File: config.mk
export PLATFORM = ihp-sg13g2
export DESIGN_NAME = clk_divider_prog
export DESIGN_NICKNAME = d
export VERILOG_FILES = /design/src/rtl/clk_div_pkg.sv /design/src/rtl/clk_div_chan.sv /design/src/rtl/clk_divider_prog.sv
export SDC_FILE = /design/constraint.sdc
export NUM_CORES = 1
export LEC_CHECK = 0
export ABC_AREA = 1
export BUFFER_PORTS_ARGS = -buffer_cell sg13g2_buf_2
export CAP_MARGIN = 20
export CORE_AREA = 20 20 156 159
export DETAILED_ROUTE_END_ITERATION = 7
export DIE_AREA = 0 0 176 179
export PLACE_DENSITY = 0.86
export SYNTH_ARGS = -nofsm -noshare
export SYNTH_HDL_FRONTEND = slang
export SYNTH_SLANG_ARGS = --single-unit
File: constraint.sdc
create_clock -name clk_in -period 5.55 [get_ports clk_in]
set_input_delay 0.555 -clock clk_in [delete_from_list [all_inputs] [get_ports clk_in]]
set_output_delay 0.555 -clock clk_in [all_outputs]
set_load 0.02 [all_outputs]
File: src/rtl/clk_div_pkg.sv
// Shared helpers for the programmable clock divider: channel-index width,
// ratio clamping and high-phase length.
package clk_div_pkg;

  localparam int unsigned MIN_DIV = 2;

  function automatic int ch_w(input int n);
    return (n > 1) ? $clog2(n) : 1;
  endfunction

  // Ratios below MIN_DIV cannot produce a valid low phase, so they saturate up.
  function automatic int unsigned clamp_div(input int unsigned d);
    return (d < MIN_DIV) ? MIN_DIV : d;
  endfunction

  function automatic int unsigned hi_len(input int unsigned n);
    return (n + 1) >> 1;
  endfunction

endpackage

File: src/rtl/clk_div_chan.sv
// One divider channel: period counter, latched ratio, pending-ratio slot and
// registered clk_out/tick outputs. Ratio and run changes land on period edges.
module clk_div_chan
  import clk_div_pkg::*;
#(
  parameter int DIV_W       = 8,
  parameter int DEFAULT_DIV = 4
) (
  input  logic             clk_in,
  input  logic             rst_n,
  input  logic             en,
  input  logic             load,
  input  logic [DIV_W-1:0] load_div,
  output logic             pending,
  output logic             clk_out,
  output logic             tick,
  output logic             active
);

  logic [DIV_W-1:0] cnt;
  logic [DIV_W-1:0] div;
  logic [DIV_W-1:0] pend_div;
  logic [DIV_W-1:0] cnt_nxt;
  logic [DIV_W-1:0] div_nxt;
  logic             wrap;
  logic             apply;
  logic             act_nxt;
  logic             clk_nxt;

  assign wrap    = (cnt == div - DIV_W'(1));
  assign apply   = pending && (!active || wrap);
  assign div_nxt = apply ? pend_div : div;

  // Idle or wrapping channels decide run/stop from the enable level; a running
  // channel otherwise always finishes its period.
  always_comb begin
    act_nxt = active;
    cnt_nxt = cnt + DIV_W'(1);
    if (!active || wrap) begin
      act_nxt = en;
      cnt_nxt = '0;
    end
  end

  assign clk_nxt = act_nxt &&
                   ({1'b0, cnt_nxt} < (DIV_W+1)'(hi_len(32'(div_nxt))));

  always_ff @(posedge clk_in or negedge rst_n) begin
    if (!rst_n) begin
      cnt      <= '0;
      div      <= DIV_W'(DEFAULT_DIV);
      pend_div <= DIV_W'(DEFAULT_DIV);
      pending  <= 1'b0;
      active   <= 1'b0;
      clk_out  <= 1'b0;
      tick     <= 1'b0;
    end else begin
      cnt     <= cnt_nxt;
      div     <= div_nxt;
      active  <= act_nxt;
      clk_out <= clk_nxt;
      tick    <= act_nxt && (cnt_nxt == '0);
      // load and apply are exclusive: load needs pending low, apply needs it high
      if (load) begin
        pend_div <= DIV_W'(clamp_div(32'(load_div)));
        pending  <= 1'b1;
      end else if (apply) begin
        pending  <= 1'b0;
      end
    end
  end

endmodule

File: src/rtl/clk_divider_prog.sv
// Multi-channel run-time programmable integer clock divider: config decode
// and handshake, plus NUM_CH independent divider channels.
module clk_divider_prog
  import clk_div_pkg::*;
#(
  parameter int NUM_CH      = 4,
  parameter int DIV_W       = 8,
  parameter int DEFAULT_DIV = 4
) (
  input  logic                     clk_in,
  input  logic                     rst_n,
  input  logic [NUM_CH-1:0]        ch_en,
  input  logic                     cfg_valid,
  input  logic [ch_w(NUM_CH)-1:0]  cfg_ch,
  input  logic [DIV_W-1:0]         cfg_div,
  output logic                     cfg_ready,
  output logic [NUM_CH-1:0]        clk_out,
  output logic [NUM_CH-1:0]        tick,
  output logic [NUM_CH-1:0]        active
);

  localparam int CH_W = ch_w(NUM_CH);

  logic [NUM_CH-1:0] pending;
  logic [NUM_CH-1:0] load;

  // Indices with no channel behind them stay ready so stray writes drain.
  always_comb begin
    cfg_ready = 1'b1;
    for (int i = 0; i < NUM_CH; i++) begin
      if (cfg_ch == CH_W'(i)) cfg_ready = ~pending[i];
    end
  end

  for (genvar g = 0; g < NUM_CH; g++) begin : g_ch
    assign load[g] = cfg_valid && (cfg_ch == CH_W'(g)) && !pending[g];

    clk_div_chan #(
      .DIV_W       (DIV_W),
      .DEFAULT_DIV (DEFAULT_DIV)
    ) u_chan (
      .clk_in   (clk_in),
      .rst_n    (rst_n),
      .en       (ch_en[g]),
      .load     (load[g]),
      .load_div (cfg_div),
      .pending  (pending[g]),
      .clk_out  (clk_out[g]),
      .tick     (tick[g]),
      .active   (active[g])
    );
  end

endmodule

==> results of run 1 <==
==> logic make-up after synthesis <==
kind of cell | share of synthesized area (%)
buf+inv | 8.14
xor+xnor | 4.54
simple gates | 32.5
flops | 46.4
compound gates | 7.72
mux | 0.766
==> stage by stage <==
| stage | total power [mW] | util, % |
|---|---|---|
| 3_3_place_gp | 2.93 | 64.9 |
| 6_report | 3.37 | 67.1 |
| 4_1_cts | 3.38 | 67.1 |
| 2_1_floorplan | 2.70 | - |
| 5_1_grt | 3.61 | 67.1 |
| 3_5_place_dp | 2.97 | 64.9 |
==> per-layer routing <==
| layer | track usage [%] | up-vias | part of all wire [%] |
|---|---|---|---|
| Metal1 | - | 2926 | - |
| Metal4 | 0 | 2 | 3.6 |
| Metal5 | 0 | - | 0.096 |
| Metal2 | 22.4 | 2360 | 54 |
| Metal3 | 12.7 | 107 | 42 |
==> cells in the mapped netlist, drive strengths merged, types with 3 or more instances <==
cell      n  area (µm²)
a21o      6        76.2
a21oi    37         363
buf      30         343
dfrbpq  112        5490
inv     114         621
mux2      5        90.7
nand2   220        1650
nand2b   16         145
nand3    52         472
nand3b    3        38.1
nand4    10         109
nor2    121         914
nor2b    10        94.3
nor3     32         298
nor4      6        65.3
o21ai    50         454
or4       3        43.5
xnor2    28         406
xor2      9         131
==> layout make-up <==
class / instances / share of cell area [%]
multi-input combinational: 612 / 43.5
clock buffer: 17 / 3.16
sequential: 112 / 44.3
timing repair buffer: 63 / 4.11
inverter: 114 / 5.01
==> layout by cell type (no fill, tap or decap), types with 14 or more instances in the layout <==
cell type,instances
nand2_1,206
inv_1,114
dfrbpq_1,112
nor2_1,111
nand3_1,52
o21ai_1,50
buf_1,34
a21oi_1,32
nor3_1,31
buf_2,29
xnor2_1,28
nand2b_1,16
buf_8,16
nand2_2,14
==> worst reg2reg max path, stage delays in order (launching register included) <==
cell and delay (ps):
dfrbpq_1 210, nor2_2 110, nand4_1 220, nor2_2 130, xnor2_1 120, nand2_1 80
nand2_1 50, nor2_1 30, nand2_1 50, nand2_2 120, nand2_2 100, buf_1 160
buf_1 170, nor2_1 60, a21oi_1 150, nand4_1 160, nand2_1 80, nand2_1 80
nor2_1 90, nor2_1 50, nand2_1 40, nand2_1 50, a21oi_1 60
==> flip-flops by register name (all words and copies together), names as in the netlist <==
| signal | count |
|---|---|
| g_ch.u_chan.cnt | 32 |
| g_ch.u_chan.div | 32 |
| g_ch.u_chan.pend_div | 32 |
| g_ch.u_chan.active | 4 |
| g_ch.u_chan.clk_out | 4 |
| g_ch.u_chan.pending | 4 |
| g_ch.u_chan.tick | 4 |
==> power groups by stage <==
stage	Combinational [mW]	Clock [mW]	Sequential [mW]
after global routing	1.39	0.437	1.79
after CTS	1.21	0.411	1.76
after detailed placement	1.20	0	1.77
final	1.21	0.401	1.76
after global placement	1.16	0	1.76
after floorplan	0.994	0	1.71
==> path summary, 6_finish.rpt <==
path                                                                to  slack (ps)  depth (start not counted)
worst max-delay path                  g_ch[3].u_chan.clk_out$_DFF_PN0_        3070                         22
worst min-delay path            g_ch[3].u_chan.pend_div[2]$_DFFE_PN1P_         290                          2
worst max register to register        g_ch[3].u_chan.clk_out$_DFF_PN0_        3070                         22
worst min register to register  g_ch[3].u_chan.pend_div[2]$_DFFE_PN1P_         290                          2
max in group asynchronous              g_ch[0].u_chan.div[7]$_DFF_PN0_        3900                          6
min in group asynchronous              g_ch[3].u_chan.cnt[5]$_DFF_PN0_         440                          1
==> metrics, run 1 <==
outcome=complete, but fails checks; failing checks=max-fanout violations; maximum root-to-sink buffer count=2; max-fanout violation count=1; Top FF cell, synth=dfrbpq_1; WP buf/inv=2; Power Density=272 nW/µm²; critical path launch point type=register; CP Max Fanout=8; port bufs=29; Inserted Clock Buffers=17; net switching power=1.08 mW; clk_skew=4.36 ps; part of the cycle the worst path needs=44.7%; setup violators final=0; HP Class=reg -> reg; Tightest Pin Transition=315 ps; vias per cell=5.88; largest net degree at the start of global routing=17; Routed WL=18.8 mm; # DRC=0; first-pass GRT wire length=31.2 mm; die height=179 µm; slew margin rel.=87.5%; Syn. warnings=1; # placed instances=901; post-CTS setup repair buffer count=0; starting density of the core=64.0%; reg2reg start=g_ch[3].u_chan.div[1]$_DFF_PN0_; # rows=36; power share of the clock group=11.9%; number of global-route vias before repair=5,294; Final HPWL DP=14.8 mm; Tapcell Cnt=0; WP data required=5770 ps; register area share after synthesis=46.4%; sequential fraction of design power=52.2%; post-route cell area=12,400 µm²; Root Buffer=buf_4; post-synthesis register bit count=112; Max Clk Rate=403 MHz; gr usage total=8.47%; Net Sw Frac=32.1%; Internal=2.29 mW; Mapped Nets=885; Arr. time, crit path=2700 ps; routed vias=5,395; die area=31,500 µm²; hold_sp=g_ch[3].u_chan.pend_div[2]$_DFFE_PN1P_; H-tree lvl count=4; Yosys cell types=29; DRT iter0 DRCs=366; Hold Violations, Final=0; cts repair resizes=0; RSZ-0062 raised after global routing=no; DR WL/cell=20.4 µm; Area after DPL=12,000 µm²; Metal4 WL=676 µm; wl on Metal2=10.2 mm; Net count, final=937; Core ar.=18,500 µm²; CP startpoint=g_ch[3].u_chan.div[1]$_DFF_PN0_; CP most frequent cell=nand2_1; # hold bufs at CTS=0; gpl congestion=0.525; clock latency on the worst-skew pair=340 ps; Metal3 routed WL=7.89 mm; Finished Layout Cells=918; antenna-violating nets left=0; Comb power frac=35.9%; initial antenna violation count=0; die width=176 µm; crit path time final=2480 ps; storage element area=5490 µm²; setup slack after placement=3170 ps; PnR worst setup slack=3070 ps; Fill cells=944; Ant. Diodes=0; Crit-path slowest cell=nand4_1; nature of the critical path endpoint=register; multi-input logic area=5390 µm²; Max Slew Vio Count=0; slowest stage delay, CP=220 ps; CTS tree=done; Worst Hold Slack=292 ps; clk slew on worst S/H paths=40 ps; Worst VDD drop=5.95 mV; I/O pin count=30; Post-Synthesis Cells=868; DRT Pass-1 Iters=4; Mean Syn Cell Area=13.6 µm²; gr ovfl total=0; crit path cell chain=nor2_2, nand4_1, nor2_2, xnor2_1, nand2_1, nand2_1, nor2_1, nand2_1, nand2_2, nand2_2, buf_1, buf_1, nor2_1, a21oi_1, nand4_1, nand2_1, nand2_1, nor2_1, nor2_1, nand2_1, nand2_1, a21oi_1; max-capacitance violation count=0; fraction of layout cells with a size suffix above 1=8.39%; kind of cell adding the most delay to the critical path=simple AND/OR/NAND/NOR gates; CP Class=reg -> reg; setup_tns=0 ps; Pleak=439 nW; CTS Sinks=112; Layout area overhead=4.72%; Synth Cell Area=11,800 µm²
No activity file was read; power rests on OpenSTA's default activity.
==> run 2, diff against run 1 <==
--- a/config.mk
+++ b/config.mk
@@ -5,13 +5,13 @@
 export SDC_FILE = /design/constraint.sdc
 export NUM_CORES = 1
 export LEC_CHECK = 0
-export ABC_AREA = 1
+export ABC_AREA = 0
 export BUFFER_PORTS_ARGS = -buffer_cell sg13g2_buf_2
 export CAP_MARGIN = 20
-export CORE_AREA = 20 20 156 159
+export CORE_AREA = 20 20 171 174
 export DETAILED_ROUTE_END_ITERATION = 7
-export DIE_AREA = 0 0 176 179
-export PLACE_DENSITY = 0.86
+export DIE_AREA = 0 0 191 194
+export PLACE_DENSITY = 0.78
 export SYNTH_ARGS = -nofsm -noshare
 export SYNTH_HDL_FRONTEND = slang
 export SYNTH_SLANG_ARGS = --single-unit
==> constraint.sdc (replaced) <==
create_clock -name clk_in -period 2 [get_ports clk_in]
set_input_delay 0.2 -clock clk_in [delete_from_list [all_inputs] [get_ports clk_in]]
set_output_delay 0.2 -clock clk_in [all_outputs]
set_load 0.02 [all_outputs]
==> run 2 against run 1 <==
  * The run ends with max-fanout violations, negative setup slack unresolved
  * Clock skew grew 1.3 ps
  * Sequential share of layout area shrank 4.9 points
  * Combinational power grew to 3.7 times the previous value
  * Utilization shrank 5.7 points
  * Wire length grew 21%
  * Total power grew to 3.4 times the previous value
  * Maximum frequency grew 20%
  * Critical path type unchanged
  * Largest power group unchanged
==> metrics, run 2 <==
CTS tree=done; crit path to=g_ch[0].u_chan.clk_out$_DFF_PN0_; reg2reg start=g_ch[0].u_chan.div[0]$_DFF_PN0_; hold_sp=cfg_div[2]; Max Clk Rate=483 MHz (+20%); Post-Synthesis Cells=781 (-10%); first-pass GRT wire length=35.0 mm (+12%); Finished Layout Cells=860 (-6.3%); # placed instances=813 (-9.8%); Yosys cell types=35 (+21%); setup violators final=2 (+2); RSZ-0062 raised after global routing=yes; wl on Metal2=12.8 mm (+26%); Final HPWL DP=16.5 mm (+11%); nature of the critical path endpoint=register; Ant. Diodes=0 (unchanged); Synth top area share=43.8% (-2.6 points); register area share after synthesis=43.8% (-2.6 points); r2r setup slk=-70 ps (-3140 ps); # hold bufs at CTS=0 (unchanged); initial antenna violation count=0 (unchanged); Layout area overhead=11.6%; largest registers=g_ch.u_chan.cnt x32, g_ch.u_chan.div x32, g_ch.u_chan.pend_div x32; CP startpoint=g_ch[0].u_chan.div[0]$_DFF_PN0_; largest net degree at the start of global routing=17 (unchanged); cell with the most instances after synthesis=dfrbpq_1; Max Slew Vio Count=0 (unchanged); die area=37,100 µm² (+18%); crit path time final=2070 ps (-412 ps); r2r endpoint=g_ch[0].u_chan.clk_out$_DFF_PN0_; port bufs=29 (unchanged); setup_tns=-88.8 ps (-88.8 ps); most common cell after layout, fill and taps aside=dfrbpq_1; slew margin rel.=88.3% (+0.86 points); Net count, final=879 (-6.2%); DRT Pass-1 Iters=4 (unchanged); Metal4 WL=1.23 mm (+83%); Core ar.=22,800 µm² (+23%); failing checks=max-fanout violations, negative setup slack; clk slew on worst S/H paths=30 ps (about the same); DR WL/cell=26.4 µm (+29%); part of the cycle the worst path needs=104% (+59 points); Hold Violations, Final=0 (unchanged); Metal3 routed WL=8.67 mm (+9.8%); CP Class=reg -> reg; CP Max Fanout=6 (-2); maximum root-to-sink buffer count=2 (unchanged); number of global-route vias before repair=5,651 (+6.7%); Tightest Pin Transition=293 ps (-21.5 ps); CTS Sinks=112 (unchanged); HP Class=in -> reg; R2R depth=12 (-45%); PnR worst setup slack=-71.0 ps (-3140 ps); Worst VDD drop=14.0 mV (+140%); antenna-violating nets left=0 (unchanged); Mapped Nets=798 (-9.8%); gr usage total=8.03% (-0.44 points); die width=191 µm (+8.5%); starting density of the core=55.0% (-9.0 points); total power=11.4 mW (+240%); WP data required=2160 ps (-3610 ps); most frequent cells in the layout=dfrbpq_1 (97), buf_1 (84), mux2_1 (74); DRT iter0 DRCs=355 (-3.0%); fraction of layout cells with a size suffix above 1=13.4% (+5.0 points); max-capacitance violation count=0 (unchanged); gpl congestion=0.494 (-5.9%); post-synthesis register bit count=112 (unchanged); Root Buffer=buf_8; area leader, netlist=dfrbpq_1; Inserted Clock Buffers=17 (unchanged); top post-synthesis cells by count=dfrbpq_1 (112), mux2_1 (76), nor2_1 (65), nand2_1 (52), inv_1 (45); max-fanout violation count=1 (unchanged); H-tree lvl count=4 (unchanged); # rows=40 (+11%); top cells by area, synth=dfrbpq_1 (44%), mux2_1 (11%), xnor2_1 (4.6%); vias per cell=6.78 (+15%); Top FF cell, synth=dfrbpq_1; Mean Syn Cell Area=16.0 µm² (+18%); clk_skew=5.62 ps (+1.26 ps); Syn. warnings=1 (unchanged); Power Density=813 nW/µm² (+200%); gr ovfl total=0 (unchanged); Arr. time, crit path=2230 ps (-470 ps); routed vias=5,831 (+8.1%); critical path launch point type=register; Pleak=647 nW (+47%); Synth Cell Area=12,500 µm² (+5.9%); die height=194 µm (+8.4%); I/O pin count=30 (unchanged); Routed WL=22.7 mm (+21%); clock latency on the worst-skew pair=300 ps (-40 ps); # DRC=0 (unchanged); outcome=complete, but fails checks; Tapcell Cnt=0 (unchanged)
## run 2: changes by cell type in the layout (fill, tap and decap cells not counted), sizes merged, moves of 13 or more
cell,before,now
nand3,52,21
buf,80,147
and2,2,19
nor2,121,66
inv,114,45
or2,0,16
nor2b,10,23
nand2,220,53
mux2,5,76
a21o,6,19
## run 2: worst min path at each step
stage                                                         to  slack, ps  cells past startpoint
after floorplan                  g_ch[3].u_chan.div[2]$_DFF_PN1_        270                      2
after detailed placement         g_ch[2].u_chan.div[2]$_DFF_PN1_        310                      2
final                     g_ch[1].u_chan.pend_div[2]$_DFFE_PN1P_         90                      2
after global placement           g_ch[2].u_chan.div[2]$_DFF_PN1_        300                      2
after CTS                        g_ch[2].u_chan.active$_DFF_PN0_         50                      2
after global routing             g_ch[1].u_chan.active$_DFF_PN0_         60                      2
## run 2: kinds of logic (layout without fill, tap and decap cells)
kind of cell	after synthesis	in the layout	share of synthesized area, %
buffers and inverters	113	192	6.73
flip-flops	112	112	43.8
multiplexers	77	77	11.3
AND/OR/NAND/NOR	304	304	21.8
AO/OA/AOI/OAI	117	117	9.71
XOR/XNOR	58	58	6.72
## run 2: stage by stage
stage	hold WS [ps]	area (µm²)	util (%)	setup slack, ps
after floorplan	272	12500	-	22.5
after global placement	299	12700	55.9	33.4
after detailed placement	312	12700	55.9	-46.5
after CTS	53.1	13500	59.3	7.25
after global routing	60.4	14000	61.4	-167
final	87.9	14000	61.4	-71.0
## run 2: cell type report
cell class,count,area [µm²]
multi-input cells,556,6370
inverters,45,250
fillers,1115,8800
clock buffers,17,749
repair buffers,130,1110
flip-flops and latches,112,5510
## run 2: power breakdown
part           internal [mW]  switching [mW]
registers               4.42           0.659
clock network           1.20           0.614
logic                   2.18            2.31
## run 2: layer usage
metal	track usage [%]	vias up	part of all wire [%]
Metal1	-	2885	-
Metal2	21.6	2707	56
Metal3	11.6	239	38
Metal4	0.248	0	5.4
Metal5	0	-	0
## run 2: critical path, cell delays in order (launching register included)
cell	delay (ps)
dfrbpq_2	210
nor2_2	80
nand4_1	170
xnor2_1	160
a221oi_1	200
a21o_1	200
nand2_2	120
mux2_1	190
nand4_1	150
o21ai_1	150
and3_1	160
nor2_1	50
nor4_2	100
## run 2: repair_timing
item,4_1_cts,5_1_grt
setup buffers,3,27
pin swaps,3,43
endpoints found under the setup margin,4,4
resized for setup,3,57
==> run 3, diff against run 2 <==
--- a/config.mk
+++ b/config.mk
@@ -8,9 +8,9 @@
 export ABC_AREA = 0
 export BUFFER_PORTS_ARGS = -buffer_cell sg13g2_buf_2
 export CAP_MARGIN = 20
-export CORE_AREA = 20 20 171 174
+export CORE_AREA = 18 18 169 172
 export DETAILED_ROUTE_END_ITERATION = 7
-export DIE_AREA = 0 0 191 194
+export DIE_AREA = 0 0 187 190
 export PLACE_DENSITY = 0.78
 export SYNTH_ARGS = -nofsm -noshare
 export SYNTH_HDL_FRONTEND = slang
==> run 3 against run 2 <==
  * The run still ends with max-fanout violations, negative setup slack unresolved
  * Total power is 2.0% lower
  * Critical path depth did not move
  * Sequential cell count stayed put
  * Wire length down 4.8%
  * Critical endpoint unchanged
  * Largest cell class unchanged
  * Highest routed layer unchanged
==> metrics, run 3 (synthesis results as in run 2) <==
outcome=complete, but fails checks; failing checks=max-fanout violations, negative setup slack; Max Clk Rate=498 MHz (+3.1%); CP Max Fanout=5 (-1); starting density of the core=55.0% (unchanged); setup violators final=1 (-1); Worst VDD drop=7.87 mV (-44%); routed vias=5,691 (-2.4%); Root Buffer=buf_8; Tapcell Cnt=0 (unchanged); Pleak=651 nW (+0.58%); WP buf/inv=0 (unchanged); # hold bufs at CTS=0 (unchanged); Tightest Pin Transition=318 ps (+25.3 ps); kind of cell adding the most delay to the critical path=simple AND/OR/NAND/NOR gates; Crit-path slowest cell=dfrbpq_2; clk_skew=4.49 ps (-1.13 ps); gr ovfl total=0 (unchanged); Layout area overhead=10.3%; slew margin rel.=87.3% (-1.0 points); DRT Pass-1 Iters=5 (+1); die width=187 µm (-2.1%); nature of the critical path endpoint=register; fraction of layout cells with a size suffix above 1=10.8% (-2.6 points); maximum root-to-sink buffer count=2 (unchanged); Fill cells=1,144 (+2.6%); setup slack after placement=-48.5 ps (-2.03 ps); most frequent cells in the layout=dfrbpq_1 (104), buf_1 (83), mux2_1 (75); largest net degree at the start of global routing=17 (unchanged); sequential fraction of design power=45.2% (+0.6 points); vias per cell=6.66 (-1.8%); WP data required=2160 ps (about the same); max-capacitance violation count=0 (unchanged); Power Density=806 nW/µm² (-0.84%); clock latency on the worst-skew pair=300 ps (about the same); power share of the clock group=16.2% (+0.3 points); Ant. Diodes=0 (unchanged); Internal=7.67 mW (-1.5%); gpl congestion=0.484 (-2.0%); DR WL/cell=25.3 µm (-4.3%); crit path cell chain=nor2_2, nand4_1, xnor2_1, a221oi_1, a21o_1, nand2_2, mux2_1, nand4_1, o21ai_1, and3_1, o21ai_1, nor4_2; most common cell after layout, fill and taps aside=dfrbpq_1; # DRC=0 (unchanged); crit path time final=2010 ps (-62.0 ps); largest registers=g_ch.u_chan.cnt x32, g_ch.u_chan.div x32, g_ch.u_chan.pend_div x32; RSZ-0062 raised after global routing=yes; CTS Sinks=112 (unchanged); Net Sw Frac=31.1% (-0.34 points); CTS tree=done; # rows=40 (unchanged); initial antenna violation count=0 (unchanged); port bufs=29 (unchanged); net switching power=3.47 mW (-3.1%); I/O pin count=30 (unchanged); max-fanout violation count=1 (unchanged); Inserted Clock Buffers=17 (unchanged); Metal3 routed WL=8.53 mm (-1.6%); gr usage total=8.21% (+0.18 points); Comb power frac=38.6% (-0.8 points); Final HPWL DP=16.5 mm (about the same); wl on Metal2=12.0 mm (-6.6%); die area=35,500 µm² (-4.1%); HP Class=in -> reg; Net count, final=874 (-0.57%); DRT iter0 DRCs=423 (+19%); Core ar.=22,800 µm² (unchanged); antenna-violating nets left=0 (unchanged); Max Slew Vio Count=0 (unchanged); Routed WL=21.6 mm (-4.8%); critical path launch point type=register; PnR worst setup slack=-9.03 ps (+62.0 ps); total power=11.1 mW (-2.0%); clk slew on worst S/H paths=30 ps (about the same); Metal4 WL=1.12 mm (-9.6%); die height=190 µm (-2.1%); Worst Hold Slack=82.9 ps (-5.00 ps); part of the cycle the worst path needs=100% (-3.1 points); slowest stage delay, CP=200 ps (about the same); Hold Violations, Final=0 (unchanged); first-pass GRT wire length=34.6 mm (-0.99%); CP Class=reg -> reg; number of global-route vias before repair=5,497 (-2.7%); Arr. time, crit path=2170 ps (-60 ps); H-tree lvl count=4 (unchanged)
==> run 3: changes by cell type in the layout (fill, tap and decap cells not counted), sizes merged <==
| cell | before | now |
|---|---|---|
| buf | 147 | 142 |
==> run 3: power groups by stage <==
stage / clock, mW / sequential (mW) / combinational (mW)
floorplan: 0 / 4.69 / 3.46
global placement: 0 / 5.01 / 3.79
detailed placement: 0 / 5.04 / 3.95
CTS: 1.84 / 5.01 / 4.01
global route: 1.91 / 5.13 / 4.72
finish: 1.81 / 5.03 / 4.30
==> run 3: final cells by class <==
class | count | area [µm²] | area share, %
Multi-Input combinational cell | 556 | 6310 | 45.6
Inverter | 45 | 247 | 1.79
Clock buffer | 17 | 749 | 5.42
Timing Repair Buffer | 125 | 1020 | 7.36
Sequential cell | 112 | 5500 | 39.8
==> run 3: metrics by stage <==
stage                     setup TNS, ps  cell area (µm²)  util, %  std cells
after global routing               -300            13800     60.7        855
final                             -9.03            13800     60.7        855
after CTS                             0            13500     59.3        834
after detailed placement           -118            12700     55.8        813
after global placement            -11.9            12700     55.8        813
after floorplan                       0            12500        -        781
==> run 3: path summary, 6_finish.rpt <==
path / startpoint / endpoint / slack [ps] / cells after the start
min in group asynchronous: rst_n / g_ch[1].u_chan.div[6]$_DFF_PN0_ / 150 / 1
max: g_ch[0].u_chan.div[4]$_DFF_PN0_ / g_ch[0].u_chan.clk_out$_DFF_PN0_ / -9 / 12
max in group asynchronous: rst_n / g_ch[3].u_chan.cnt[5]$_DFF_PN0_ / 1230 / 4
min reg2reg: g_ch[3].u_chan.pend_div[2]$_DFFE_PN1P_ / g_ch[3].u_chan.div[2]$_DFF_PN1_ / 320 / 2
min: ch_en[2] / g_ch[2].u_chan.active$_DFF_PN0_ / 80 / 2
max reg2reg: g_ch[0].u_chan.div[4]$_DFF_PN0_ / g_ch[0].u_chan.clk_out$_DFF_PN0_ / -9 / 12
==> run 3: timing repair <==
item	in CTS	in global routing
endpoints found under the setup margin	3	4
pin swaps	7	17
resized for setup	4	35
setup buffers	4	21
gates cloned	0	0
==> run 3: per-layer routing <==
layer | track usage (%) | share of wire [%]
Metal5 | 0 | 0
Metal4 | 0.0123 | 5.2
Metal2 | 22.1 | 55
Metal3 | 11.8 | 39
